<file path="config.mk">
export PLATFORM = ihp-sg13g2
export DESIGN_NAME = fetch_stage
export DESIGN_NICKNAME = d
export VERILOG_FILES = /design/src/rtl/fetch_stage_pkg.sv /design/src/rtl/fetch_pc_reg.sv /design/src/rtl/fetch_stage.sv
export SDC_FILE = /design/constraint.sdc
export NUM_CORES = 1
export LEC_CHECK = 0
export BUFFER_PORTS_ARGS = -buffer_cell sg13g2_buf_1
export CAP_MARGIN = 20
export CORE_MARGIN = 24
export CORE_UTILIZATION = 50
export DETAILED_ROUTE_END_ITERATION = 8
export HOLD_SLACK_MARGIN = 0.05
export PLACE_DENSITY = 0.73
export SLEW_MARGIN = 20
export SYNTH_ARGS = -nofsm -noshare
export SYNTH_HDL_FRONTEND = slang
export SYNTH_HIERARCHICAL = 1
export SYNTH_SLANG_ARGS = --single-unit
</file>
<file path="constraint.sdc">
create_clock -name clk -period 1.65 [get_ports clk]
set_input_delay 0 -clock clk [delete_from_list [all_inputs] [get_ports clk]]
set_output_delay 0 -clock clk [all_outputs]
set_load 0.01 [all_outputs]
</file>
<file path="src/rtl/fetch_stage_pkg.sv">
// Shared definitions for the instruction fetch stage: word size, state
// encoding and the default bubble instruction.
package fetch_stage_pkg;

  localparam int ISIZE = 16;

  localparam logic [ISIZE-1:0] NOP_INST_DEF = 16'h0000;

  typedef enum logic [1:0] {
    ST_BUBBLE = 2'd0,
    ST_RUN    = 2'd1,
    ST_HOLD   = 2'd2
  } fetch_state_e;

endpackage

</file>
<file path="src/rtl/fetch_pc_reg.sv">
// Fetch address register: reset to RESET_PC, load on redirect, otherwise
// advance by one (wrapping) when inc_en is set.
module fetch_pc_reg
  import fetch_stage_pkg::*;
#(
  parameter logic [ISIZE-1:0] RESET_PC = 16'h0000
) (
  input  logic             clk,
  input  logic             rst,
  input  logic             load,
  input  logic [ISIZE-1:0] load_val,
  input  logic             inc_en,
  output logic [ISIZE-1:0] pc
);

  logic [ISIZE-1:0] pc_d;
  logic [ISIZE-1:0] pc_q;

  always_comb begin
    pc_d = pc_q;
    if (load) begin
      pc_d = load_val;
    end else if (inc_en) begin
      pc_d = pc_q + 16'd1;
    end
  end

  always_ff @(posedge clk) begin
    if (rst) begin
      pc_q <= RESET_PC;
    end else begin
      pc_q <= pc_d;
    end
  end

  assign pc = pc_q;

endmodule

</file>
<file path="src/rtl/fetch_stage.sv">
// Instruction fetch stage: drives a 1-cycle-latency instruction memory and
// presents instructions to decode, holding them across decode stalls.
module fetch_stage
  import fetch_stage_pkg::*;
#(
  parameter logic [ISIZE-1:0] RESET_PC = 16'h0000,
  parameter logic [ISIZE-1:0] NOP_INST = NOP_INST_DEF
) (
  input  logic             clk,
  input  logic             rst,
  input  logic             stall,
  input  logic             redirect,
  input  logic [ISIZE-1:0] redirect_pc,
  output logic [ISIZE-1:0] imem_addr,
  output logic             imem_rd,
  input  logic [ISIZE-1:0] imem_data,
  output logic [ISIZE-1:0] inst_out,
  output logic             inst_valid,
  output logic [ISIZE-1:0] pc_out,
  output logic [ISIZE-1:0] npc_out
);

  fetch_state_e     state_d, state_q;
  logic [ISIZE-1:0] hold_inst_d, hold_inst_q;
  logic [ISIZE-1:0] hold_pc_d, hold_pc_q;
  logic [ISIZE-1:0] disp_pc_d, disp_pc_q;
  logic [ISIZE-1:0] fetch_pc;
  logic             pc_inc;
  logic             pc_load;
  logic             valid_c;

  fetch_pc_reg #(.RESET_PC(RESET_PC)) u_pc_reg (
    .clk      (clk),
    .rst      (rst),
    .load     (pc_load),
    .load_val (redirect_pc),
    .inc_en   (pc_inc),
    .pc       (fetch_pc)
  );

  always_comb begin
    state_d     = state_q;
    hold_inst_d = hold_inst_q;
    hold_pc_d   = hold_pc_q;
    disp_pc_d   = disp_pc_q;
    pc_inc      = 1'b0;
    pc_load     = 1'b0;
    valid_c     = 1'b0;
    case (state_q)
      ST_BUBBLE: begin
        pc_inc  = 1'b1;
        state_d = ST_RUN;
      end
      ST_RUN: begin
        valid_c = 1'b1;
        if (stall) begin
          // Memory data is only good for one cycle, so capture it for replay.
          hold_inst_d = imem_data;
          hold_pc_d   = disp_pc_q;
          state_d     = ST_HOLD;
        end else begin
          pc_inc = 1'b1;
        end
      end
      ST_HOLD: begin
        valid_c = 1'b1;
        if (!stall) begin
          pc_inc  = 1'b1;
          state_d = ST_RUN;
        end
      end
      default: state_d = ST_BUBBLE;
    endcase
    // A taken branch squashes whatever is presented, including held work.
    if (redirect) begin
      valid_c     = 1'b0;
      pc_inc      = 1'b0;
      pc_load     = 1'b1;
      state_d     = ST_BUBBLE;
      hold_inst_d = NOP_INST;
      hold_pc_d   = '0;
    end
    if (pc_inc || pc_load) begin
      disp_pc_d = fetch_pc;
    end
  end

  always_ff @(posedge clk) begin
    if (rst) begin
      state_q     <= ST_BUBBLE;
      hold_inst_q <= NOP_INST;
      hold_pc_q   <= '0;
      disp_pc_q   <= '0;
    end else begin
      state_q     <= state_d;
      hold_inst_q <= hold_inst_d;
      hold_pc_q   <= hold_pc_d;
      disp_pc_q   <= disp_pc_d;
    end
  end

  always_comb begin
    imem_addr  = fetch_pc;
    imem_rd    = !rst;
    inst_valid = !rst && valid_c;
    inst_out   = NOP_INST;
    pc_out     = '0;
    if (inst_valid) begin
      inst_out = (state_q == ST_HOLD) ? hold_inst_q : imem_data;
    end
    if (!rst) begin
      pc_out = (state_q == ST_HOLD) ? hold_pc_q : disp_pc_q;
    end
    npc_out = pc_out + 16'd1;
  end

endmodule

</file>
* Word-level counts from Yosys, hierarchy flattened
Cells that the tools add are included.
Operators by class: div/mod/pow operators 0, reductions and logical operators 9, order comparisons 0, multiplexer cells 15, $add $sub $neg 2, shifts and indexed selects 0, multiply operators 0, bitwise gates (word level) 0, eq/ne operators 4
Operator list (count):
- $mux 16 | 6
- $add 16x1->16 const B | 2
- $pmux 2 s3 | 1
- $mux 1 | 5
- $mux 2 | 2
- $ne 2x2->1 const B | 2
- $reduce_and 2->1 | 2
- $reduce_or 2->1 | 2
- $eq 2x1->1 const B | 1
- $eq 2x2->1 const B | 1
- $logic_not 2->1 | 1
- $pmux 1 s2 | 1
- $reduce_bool 2->1 | 1
- $logic_and 1x1->1 | 1
- $logic_not 1->1 | 1
- $logic_or 1x1->1 | 1
Storage, ports and cells: output and inout bits 66, memory bits (writable) 0, ROM bits 0, latch bits 0, flip-flop bits (word level) 66, memories 0

* Depth between registers and ports, before layout
Gate-level depths: netlist of run 1.
word-level depth 6, mapped depth 8, mapped depth without buffers 7

* Hierarchy
The synthesis of run 1 kept the hierarchy.
Modules (own cells, without submodules):
- fetch_stage | times used 1, sequential area each 2449.4 µm², cells each 388, area each 5294.4 µm²
- fetch_pc_reg | times used 1, sequential area each 783.8 µm², cells each 104, area each 1672.9 µm²

* Least setup slack after synthesis of run 1
Ideal clock, no wire load.
kind register -> register, start register state_q[0], end register u_pc_reg.pc_q[14] (netlist: u_pc_reg/pc[14]), arrival time 1.169 ns, path slack 0.353 ns, clock period less this slack 1.297 ns, library setup time 0.128 ns, required time 1.522 ns, buffers on the path 1, cell stages (with the launch flop) 9, cells stage by stage dfrbpq_1 > o21ai_1 > nand2_1 > nor2_1 > nand4_1 > buf_4 > nor4_2 > xnor2_1 > a21oi_1
Between the ends: longest elaborated chain between the ends 5, elaborated cells on any way between the ends 7
RTL lines:
- start, declared | RTL line fetch_stage.sv:23 | fetch_state_e state_d, state_q;
- start signal, assigned | RTL line fetch_stage.sv:95 | state_q <= state_d;
- $eq 2x2->1 or $eq 2x1->1 (tied branches) | RTL line fetch_stage.sv:49 | case (state_q)
- $reduce_or 2->1 (no source line)
- $pmux 1 s2 (*) | RTL line fetch_stage.sv:49
- $mux 1 (*) | RTL line fetch_stage.sv:75 | if (redirect) begin
- named net pc_inc | RTL line fetch_stage.sv:28 | logic pc_inc;
- $reduce_bool 2->1 (no source line) (*)
- end signal, assigned | RTL line fetch_pc_reg.sv:32 | pc_q <= pc_d;
- end, declared | RTL line fetch_pc_reg.sv:17 | logic [ISIZE-1:0] pc_q;
Mark *: on every way through the listed nets, which the timed path passes. The rest lies on a longest branch. A chain may end at the register's enable or synchronous reset.

* Final worst setup path of run 1
start register state_q[1], end output port npc_out[15]
Between the ends: longest elaborated chain between the ends 4
RTL lines:
- $eq 2x2->1 | RTL line fetch_stage.sv:112 | pc_out = (state_q == ST_HOLD) ? hold_pc_q : disp_pc_q;
- $mux 16 | RTL line fetch_stage.sv:112
- $mux 16 | RTL line fetch_stage.sv:111 | if (!rst) begin
- $add 16x1->16 | RTL line fetch_stage.sv:114 | npc_out = pc_out + 16'd1;
- end, declared | RTL line fetch_stage.sv:20 | output logic [ISIZE-1:0] npc_out
Every way passes these cells.

==> run metrics, run 1 <==
DRC Markers 0; Unique masters post-synth 29; crit end category output port; Reg-to-Reg End u_pc_reg/pc[14]$_SDFFE_PP0P_; Tmin final 1590 ps; fraction of layout cells with a size suffix above 1 0.05277; Routed Antenna Nets 0; first-pass GRT wire length roughly 25 mm; largest area contributor in the netlist dfrbpq_1; H-tree levels 4; first-pass iteration count of the detailed router 4; top_reg_cell synth dfrbpq_1; Arr. time, crit path around 1600 ps; placed cell area roughly 8000 µm²; DR vias a little under 4,000; Metal4 routed WL about 330 µm; unrepaired setup endpoints after global routing yes; max_slew headroom 0.8533; Worst-path clk slew 30 ps; final worst-path cycle share 0.9636; Total Wirelength around 16 mm; Seq/Total Area, Yosys 0.4641; Detailed Place HPWL between 10 and 15 mm; Req. time, crit path approximately 1700 ps; IO Port Bufs just over 100; final net count about 760; final max-slew violation count 0; critical path class flip-flop to output port; end point of the critical path npc_out[15]; Die H between 150 and 200 µm; vias in the first global route ~4,000; Avg WL per Cell between 20 and 25 µm; Netlist Area Pre-Place about 7000 µm²; P&R area growth vs syn 34.51%; CTS sink cnt 66; failing checks fanout limit; Longest Clk Path Bufs 2; #FFs+latches synth 66; Total GRT Usage 0.07615; Max rail drop VDD ~0.0040 V; Metal2 Use GR 0.1883; die span in x between 150 and 200 µm; Mapped Cells ~500; final instance area between 9000 and 10,000 µm²; Metal3 Wirelength 7.015 mm; initial antenna violation count 0; Synthesis Warnings 4; Clock Skew 8.720 ps; GRT Metal3 Usage 0.1222; leakage around 290 nW; # placed instances roughly 670; Clock Latency Late Sink 340 ps; Initial Util 0.5224; FP Rows 30; Via density about 5.3; Critical Path Source Type flip-flop; CP Launch Point state_q[1]$_SDFFE_PP0P_; Die Area 27,570 µm²; largest net degree at the start of global routing 17; max-fanout violation count 1; post-layout power 0.003786 W; ranking of synthesized cells by area dfrbpq_1, nand2_1, a21oi_1; First DRT Iteration DRCs roughly 160; routability cong. ~0.52; crit-path max FO 7; # Taps 0; fin cells roughly 740; Setup Viol. Count Final 0; core box area between 10,000 and 15,000 µm²; layer with the highest usage Metal2; R2R cell count 8; io pins roughly 100; CTS tree done; Post-Syn Area per Cell approximately 14 µm²; status complete, but fails checks; Clock Root Buffer buf_4; Hold Violations, Final 0; antenna cell count 0; Cell Pwr Density around 400 nW/µm²; Metal2 WL slightly above 8 mm; Worst Hold Class input pin to flip-flop; CTS Buf Count 17; grt ovf 0; worst r2r src state_q[0]$_SDFFE_PP0P_; share of the synthesized area in the top cell type 0.4641; Worst Tran Pin Value ~370 ps; Reg2Reg Setup Slack ~190 ps; max-cap violations 0; Fmax achieved around 630 MHz; Hold Startpoint redirect_pc[0]; GRT Metal4 Usage 0.001275
-- power by group --
part           internal, W  switching (W)
registers          0.00223      0.0000396
logic             0.000132       0.000161
clock network     0.000755       0.000472
-- critical path, cell delays in order, from the launching register on --
cell      delay [ps]
dfrbpq_2         210
nor2b_2          160
buf_2            110
nand3_1           80
a221oi_1         190
buf_2            160
nand4_1          130
xnor2_1          120
buf_2            100
-- cell usage after synthesis, types with 6 or more instances --
library cell / number
xnor2_1: 21
a21oi_1: 94
nand2_1: 178
nand4_1: 11
dfrbpq_1: 66
o21ai_1: 14
xor2_1: 8
inv_1: 8
and2_1: 6
buf_2: 6
nor2_1: 7
buf_1: 26
nand3_1: 16
-- timing repair --
action,in CTS,in global routing
hold endpoints to repair,34,0
endpoints found under the setup margin,13,13
setup buffers,1,2
hold buffers,36,0
pin swaps,1,3
gates resized for setup,8,10
-- cell usage in the layout, fill, tap and decap left out, types with 2 or more instances in the layout --
cell type      synthesis  routed
o21ai_1               14      14
a21oi_2                0       3
dfrbpq_1              66      64
mux2_1                 4       4
dlygate4sd3_1          0      36
nand3_1               16      16
xnor2_1               21      21
nor3_1                 2       2
dfrbpq_2               0       2
nor2_1                 7       7
a21oi_1               94      91
or2_1                  2       2
nor4_1                 4       4
nand2b_1               3       2
buf_1                 26     137
nand4_1               11      11
a21o_1                 2       2
buf_2                  6      12
nand2_1              178     178
tiehi                  2      66
a221oi_1               3       3
buf_8                  0      17
xor2_1                 8       8
inv_1                  8      22
and2_1                 6       6
-- registers in the layout (all words and copies together) (netlist names) --
| signal | cells |
|---|---|
| state_q | 2 |
| u_pc_reg/pc | 16 |
| hold_inst_q | 16 |
| hold_pc_q | 16 |
| disp_pc_q | 16 |
-- layer usage --
layer,part of all wire,up-vias
Metal5,0,-
Metal4,0.021,0
Metal3,0.45,81
Metal2,0.53,1765
Metal1,-,2106
-- cell type report --
type,count,area [µm²]
Clock buffer,17,391.9
Sequential cell,66,3237
Tie cell,66,479.0
Multi-Input combinational cell,381,3422
Fill cell,671,3964
Inverter,9,50.80
Timing Repair Buffer,186,1715
Clock inverter,14,76.20
-- per-stage QoR --
stage,setup TNS [ps],hold slack [ps],utilization,worst slack (ps)
after floorplan,0,52.72,-,353.0
after global placement,0,178.2,0.6171,253.7
after detailed placement,0,179.1,0.6171,211.0
after CTS,0,202.7,0.6993,18.54
after global routing,-106.3,216.0,0.7027,-33.33
final,0,215.9,0.7027,60.05
-- worst min path at each step --
| stage | depth (start not counted) | end | slack [ps] |
|---|---|---|---|
| 4_1_cts | 4 | u_pc_reg/pc[0]$_SDFFE_PP0P_ | 200 |
| 6_report | 4 | u_pc_reg/pc[0]$_SDFFE_PP0P_ | 220 |
| 3_3_place_gp | 3 | u_pc_reg/pc[0]$_SDFFE_PP0P_ | 180 |
| 5_1_grt | 4 | u_pc_reg/pc[12]$_SDFFE_PP0P_ | 220 |
| 3_5_place_dp | 2 | state_q[1]$_SDFFE_PP0P_ | 180 |
| 2_1_floorplan | 1 | u_pc_reg/pc[0]$_SDFFE_PP0P_ | 50 |
-- cells by family (layout without fill, tap and decap cells) --
family,after synthesis,in the layout,synth area share
and+or+nand+nor,235,235,0.2661
AOI/OAI and AO/OA,113,113,0.1505
DFF,66,66,0.4641
buffers and inverters,43,226,0.04635
xor gates and xnor gates,29,29,0.06042
muxes,4,4,0.01042
other,2,66,0.002083
(Power assumes the default switching activity.)
==> run 2: changes to the inputs <==
--- a/config.mk
+++ b/config.mk
@@ -5,6 +5,7 @@
 export SDC_FILE = /design/constraint.sdc
 export NUM_CORES = 1
 export LEC_CHECK = 0
+export ABC_AREA = 1
 export BUFFER_PORTS_ARGS = -buffer_cell sg13g2_buf_1
 export CAP_MARGIN = 20
 export CORE_MARGIN = 24
@@ -12,7 +13,6 @@
 export DETAILED_ROUTE_END_ITERATION = 8
 export HOLD_SLACK_MARGIN = 0.05
 export PLACE_DENSITY = 0.73
-export SLEW_MARGIN = 20
 export SYNTH_ARGS = -nofsm -noshare
 export SYNTH_HDL_FRONTEND = slang
 export SYNTH_HIERARCHICAL = 1
==> run 2 against run 1 <==
Effect of this change: critical path depth is 6 higher; area after synthesis is 2.7% lower; via count is 3.8% higher; sequential share of layout area is 0.34 points lower; critical endpoint unchanged; clock-buffer cell count stayed put; total power is 1.4% higher; core utilization is 1.6 points higher; final cell count is 4.5% higher; the run ends with fanout limit, setup timing unresolved; non-clock buffer count is 34 higher; final area is 1.1% higher.
==> run metrics, run 2 <==
Clock Skew about 7.1 ps; final max-slew violation count 0; P&R area growth vs syn 39.68%; Total GRT Usage 0.07920; Hold Crit Depth 4; vias in the first global route approximately 4,000; Netlist Area Pre-Place just under 7000 µm²; critical path class flip-flop to output port; Tmin final approximately 2000 ps; largest area contributor in the netlist dfrbpq_1; count leader, synth a21oi_1; fraction of layout cells with a size suffix above 1 0.08290; Die H roughly 160 µm; most frequent CP cell nor3_2; Seq/Total Area, Yosys 0.4769; final instance area about 9500 µm²; Avg WL per Cell slightly above 20 µm; routability cong. between 0.5 and 0.6; failing checks fanout limit, setup timing; Reg2Reg Setup Slack roughly 40 ps; worst setup margin -367.3 ps; initial antenna violation count 0; worst-path cell chain inv_4 > nor2_2 > nand2_2 > nand2_2 > nand3_1 > nor3_2 > nand4_1 > nor3_2 > nand4_1 > buf_4 > nor3_2 > nand3_1 > nand2_1 > buf_2; IO Port Bufs around 100; Die Area between 20,000 and 30,000 µm²; DR vias about 4,100; final net count 796; CTS Buf Count 17; first-pass GRT wire length approximately 24 mm; Detailed Place HPWL about 12 mm; max-fanout violation count 1; max-cap violations 0; hold slack between 200 and 250 ps; ranking of synthesized cells by area dfrbpq_1, a21oi_1, o21ai_1; H-tree levels 4; CTS tree done; Unique masters post-synth 27; DRC Markers 0; CTS sink cnt 66; antenna cell count 0; CP Launch Point state_q[1]$_SDFFE_PP0P_; R2R cell count 10; Crit-path slowest cell dfrbpq_2; largest net degree at the start of global routing 17; Synthesis Warnings 4; io pins 102; Cell Pwr Density ~410 nW/µm²; share of the synthesized area in the top cell type 0.4769; Synth top cells by count a21oi_1, inv_1, dfrbpq_1; Metal4 routed WL 619 µm; Total Wirelength approximately 16 mm; Initial Util 0.5147; Hold Violations, Final 0; Reg-to-Reg End u_pc_reg/pc[14]$_SDFFE_PP0P_; Clock Root Buffer buf_4; final worst-path cycle share 1.223; Worst Tran Pin Value between 200 and 300 ps; Fmax achieved between 400 and 500 MHz; Hold Startpoint imem_data[0]; Req. time, crit path around 1700 ps; status complete, but fails checks; Critical Path Source Type flip-flop; Metal3 Wirelength 6.857 mm; commonest non-fill, non-tap cell in the layout buf_1; core box area about 13,000 µm²; crit end category output port; #FFs+latches synth 66; grt ovf 0; Via density 5.313; Longest Clk Path Bufs 2; FP Rows 30; highest-count cells in the layout ignoring fill and taps buf_1, inv_1, a21oi_1; placed cell area 8147 µm²; Mapped Cells around 490; # Taps 0; die span in x 164.5 µm; Worst-path clk slew roughly 30 ps; max_slew headroom 0.8932; Setup Viol. Count Final 10; top_reg_cell synth dfrbpq_1; Post-Syn Area per Cell around 14 µm²; First DRT Iteration DRCs 231; crit-path max FO 4; pre-CTS setup slack -41.65 ps; Max rail drop VDD around 0.0049 V; CP peak stage delay approximately 210 ps; Worst Hold End hold_inst_q[0]$_SDFFE_PP0P_; setup TNS -2088 ps; Clock Latency Late Sink 330 ps; Routed Antenna Nets 0; Metal2 WL around 8.5 mm; Arr. time, crit path between 2000 and 2500 ps; leakage 284.9 nW; worst r2r src u_pc_reg/pc[1]$_SDFFE_PP0P_; Worst Hold Class input pin to flip-flop; first-pass iteration count of the detailed router 4; unrepaired setup endpoints after global routing yes
-- run 2: cell types whose count changed after synthesis, sizes merged, moves of 5 or more --
cell / previous run / this run
nand3: 16 / 24
nand2: 178 / 27
nor2: 7 / 46
and2: 6 / 1
a22oi: 0 / 15
nand2b: 3 / 8
nor3: 2 / 7
buf: 34 / 29
inv: 9 / 82
o21ai: 14 / 65
nand4: 11 / 3
xnor2: 21 / 6
-- run 2: final cells by class --
type	count	area (µm²)
tie cells	66	479.0
fillers	646	3701
multi-input cells	307	2856
repair buffers	220	1965
clock inverters	14	76.20
clock buffers	17	391.9
flip-flops and latches	66	3239
inverters	82	464.5
-- run 2: kinds of logic (layout without fill, tap and decap cells) --
group	Yosys count	after routing	synth area share
and+or+nand+nor	122	122	0.1555
buffers and inverters	111	333	0.1036
AOI/OAI and AO/OA	175	175	0.2405
DFF	66	66	0.4769
xor gates and xnor gates	10	10	0.02141
other	2	66	0.002141
-- run 2: per-layer routing --
| metal | vias up | share of wire | track usage |
|---|---|---|---|
| Metal1 | 2148 | - | - |
| Metal2 | 1819 | 0.53 | 0.1984 |
| Metal3 | 135 | 0.43 | 0.1258 |
| Metal4 | 0 | 0.039 | 0.0008466 |
| Metal5 | - | 0 | 0 |
-- run 2: critical path, delay by kind of cell, from the launching register on --
family / cells / cell delay (ps)
buffers and inverters: 3 / 240
AND/OR/NAND/NOR: 11 / 1230
flip-flops: 1 / 210
-- run 2: how the worst max path moves through the flow --
stage,endpoint,depth (start not counted)
after floorplan,npc_out[15],13
after global placement,npc_out[15],12
after detailed placement,npc_out[15],14
after CTS,npc_out[15],14
after global routing,npc_out[15],14
final,npc_out[15],14
-- run 2: what timing repair did --
action	4_1_cts	5_1_grt
setup buffers	17	19
gates resized for setup	11	16
setup endpoints to repair	8	30
endpoints found under the hold margin	39	0
hold buffers	35	0
gates cloned	0	0
pin swaps	3	19
-- run 2: power breakdown --
part | total, W | switching (W) | internal, W
Sequential | 0.00227 | 0.0000356 | 0.00224
Combinational | 0.000341 | 0.000194 | 0.000147
Clock | 0.00122 | 0.000469 | 0.000755
Total | 0.00384 | 0.000698 | 0.00314
-- run 2: stage by stage --
| stage | std cells | power (W) | util |
|---|---|---|---|
| floorplan | 550 | 0.002457 | - |
| global placement | 678 | 0.002560 | 0.6185 |
| detailed placement | 678 | 0.002568 | 0.6185 |
| CTS | 761 | 0.003851 | 0.7098 |
| global route | 772 | 0.003985 | 0.7190 |
| finish | 772 | 0.003839 | 0.7190 |
==> run 3: changes to the inputs <==
--- a/config.mk
+++ b/config.mk
@@ -12,7 +12,7 @@
 export CORE_UTILIZATION = 50
 export DETAILED_ROUTE_END_ITERATION = 8
 export HOLD_SLACK_MARGIN = 0.05
-export PLACE_DENSITY = 0.73
+export PLACE_DENSITY = 0.76
 export SYNTH_ARGS = -nofsm -noshare
 export SYNTH_HDL_FRONTEND = slang
 export SYNTH_HIERARCHICAL = 1
==> constraint.sdc (replaced) <==
create_clock -name clk -period 2.2 [get_ports clk]
set_input_delay 0 -clock clk [delete_from_list [all_inputs] [get_ports clk]]
set_output_delay 0 -clock clk [all_outputs]
set_load 0.01 [all_outputs]
==> run 3 against run 2 <==
Effect of this change: the flow finishes with violations (fanout limit); worst setup slack improved by 560 ps; via count decreased by 4.7%; clock power decreased by 24%; clock skew decreased by 3.1 ps; register-to-register slack improved by 150 ps; die area unchanged; hold slack got worse by 120 ps; final area decreased by 2.5%; critical path type is now flip-flop to flip-flop; critical endpoint is now u_pc_reg/pc[14]$_SDFFE_PP0P_; largest cell class unchanged.
==> run metrics, run 3 (same netlist as run 2, synthesis figures left out) <==
CP peak stage delay between 300 and 400 ps; commonest non-fill, non-tap cell in the layout buf_1; First DRT Iteration DRCs roughly 250; leakage just under 300 nW; DRC Markers 0; Setup Viol. Count Final 0; io pins slightly above 100; IO Port Bufs between 100 and 150; Arr. time, crit path ~2200 ps; routability cong. roughly 0.53; first-pass iteration count of the detailed router 4; CTS sink cnt 66; max-fanout violation count 1; number of fill cells ~650; final net count approximately 770; Avg WL per Cell just over 20 µm; initial antenna violation count 0; multi-input logic area approximately 2800 µm²; Detailed Place HPWL roughly 12 mm; CTS Buf Count 17; # placed instances 664; Clock Skew between 4 and 5 ps; Tmin final 2012 ps; grt ovf 0; H-tree levels 4; Via density around 5.3; die span in x between 150 and 200 µm; Longest Clk Path Bufs 2; FP Rows 30; Fmax achieved 497.1 MHz; Req. time, crit path 2420 ps; Clock Latency Late Sink about 330 ps; highest-count cells in the layout ignoring fill and taps buf_1, inv_1, a21oi_1; max-cap violations 0; worst-path cell chain inv_1 > nor3_2 > nand4_1 > buf_4 > nor3_2 > nand3_1 > nor3_2 > inv_1 > nand2b_1 > nand3_1 > a21oi_1 > dlygate4sd3_1; Crit-path slowest cell dlygate4sd3_1; most frequent CP cell nor3_2; critical path class flip-flop to flip-flop; largest net degree at the start of global routing 17; final max-slew violation count 0; DR vias ~3,900; # Taps 0; register area 3233 µm²; Initial Util 0.5147; Die Area 27,040 µm²; max_slew headroom 0.8426; final worst-path cycle share 0.9144; setup TNS 0 ps; Total Wirelength between 15 and 20 mm; core box area ~13,000 µm²; fraction of layout cells with a size suffix above 1 0.05930; first-pass GRT wire length about 24 mm; Critical Path Source Type flip-flop; Worst Tran Pin Value 394.7 ps; Cell Pwr Density 311.7 nW/µm²; CP bufs+invs 4; fin cells approximately 740; CTS tree done; crit-path max FO 4; Worst Hold Class input pin to flip-flop; post-layout power approximately 0.0029 W; Worst-path clk slew 30 ps; Total GRT Usage 0.07887; status complete, but fails checks; Die H approximately 160 µm; Routed Antenna Nets 0; critical path's top delay family simple AND/OR/NAND/NOR gates; Hold Violations, Final 0; antenna cell count 0; crit end category flip-flop; vias in the first global route around 4,000; failing checks fanout limit; Max rail drop VDD 0.01774 V; Clock Root Buffer buf_4; P&R area growth vs syn 36.13%
==> run 3: final cells by class <==
cell class	instances	share of cell area
Sequential cell	66	0.3503
Tie cell	66	0.05190
Timing Repair Buffer	190	0.1901
Clock buffer	17	0.04246
Clock inverter	14	0.008256
Inverter	82	0.04993
Multi-Input combinational cell	307	0.3071
==> run 3: worst reg2reg max path: stages (launching register included) <==
cell           delay (ps)
dfrbpq_1              220
inv_1                  90
nor3_2                160
nand4_1               180
buf_4                 130
nor3_2                100
nand3_1               200
nor3_2                160
inv_1                  90
nand2b_1               60
nand3_1                70
a21oi_1                70
dlygate4sd3_1         370
==> run 3: power by group <==
group / total, W / internal [W] / switching (W)
clock network: 0.000923 / 0.000566 / 0.000356
registers: 0.00170 / 0.00168 / 0.0000253
logic: 0.000250 / 0.000108 / 0.000142
total: 0.00288 / 0.00235 / 0.000524
==> run 3: path summary, 6_finish.rpt <==
path                               start                           end  slack [ps]  depth (start not counted)
max          u_pc_reg/pc[2]$_SDFFE_PP0P_  u_pc_reg/pc[14]$_SDFFE_PP0P_         190                         12
min                                  rst  u_pc_reg/pc[10]$_SDFFE_PP0P_         100                          3
max reg2reg  u_pc_reg/pc[2]$_SDFFE_PP0P_  u_pc_reg/pc[14]$_SDFFE_PP0P_         190                         12
min reg2reg    hold_pc_q[8]$_SDFFE_PP0P_     hold_pc_q[8]$_SDFFE_PP0P_         290                          2
==> run 3: metrics by stage <==
stage	hold slack, ps	cell area, µm²	setup WS [ps]	utilization
2_1_floorplan	52.72	7245	577.7	-
3_3_place_gp	175.2	8043	332.9	0.6106
3_5_place_dp	184.6	8043	194.1	0.6106
4_1_cts	91.25	9179	31.58	0.6968
5_1_grt	109.3	9230	-2.415	0.7007
6_report	99.35	9230	188.2	0.7007
==> run 3: per-layer routing <==
metal	global-route usage	routed length (µm)	vias up
Metal5	0	6	-
Metal1	-	-	2100
Metal3	0.1174	6432	118
Metal2	0.2056	8261	1689
Metal4	0.003048	538	2
==> run 3: repair_timing <==
item,4_1_cts,5_1_grt
resized for setup,0,4
pin swaps,4,3
endpoints found under the hold margin,38,0
setup endpoints to repair,4,8
setup buffers,4,4
hold buffers,39,0
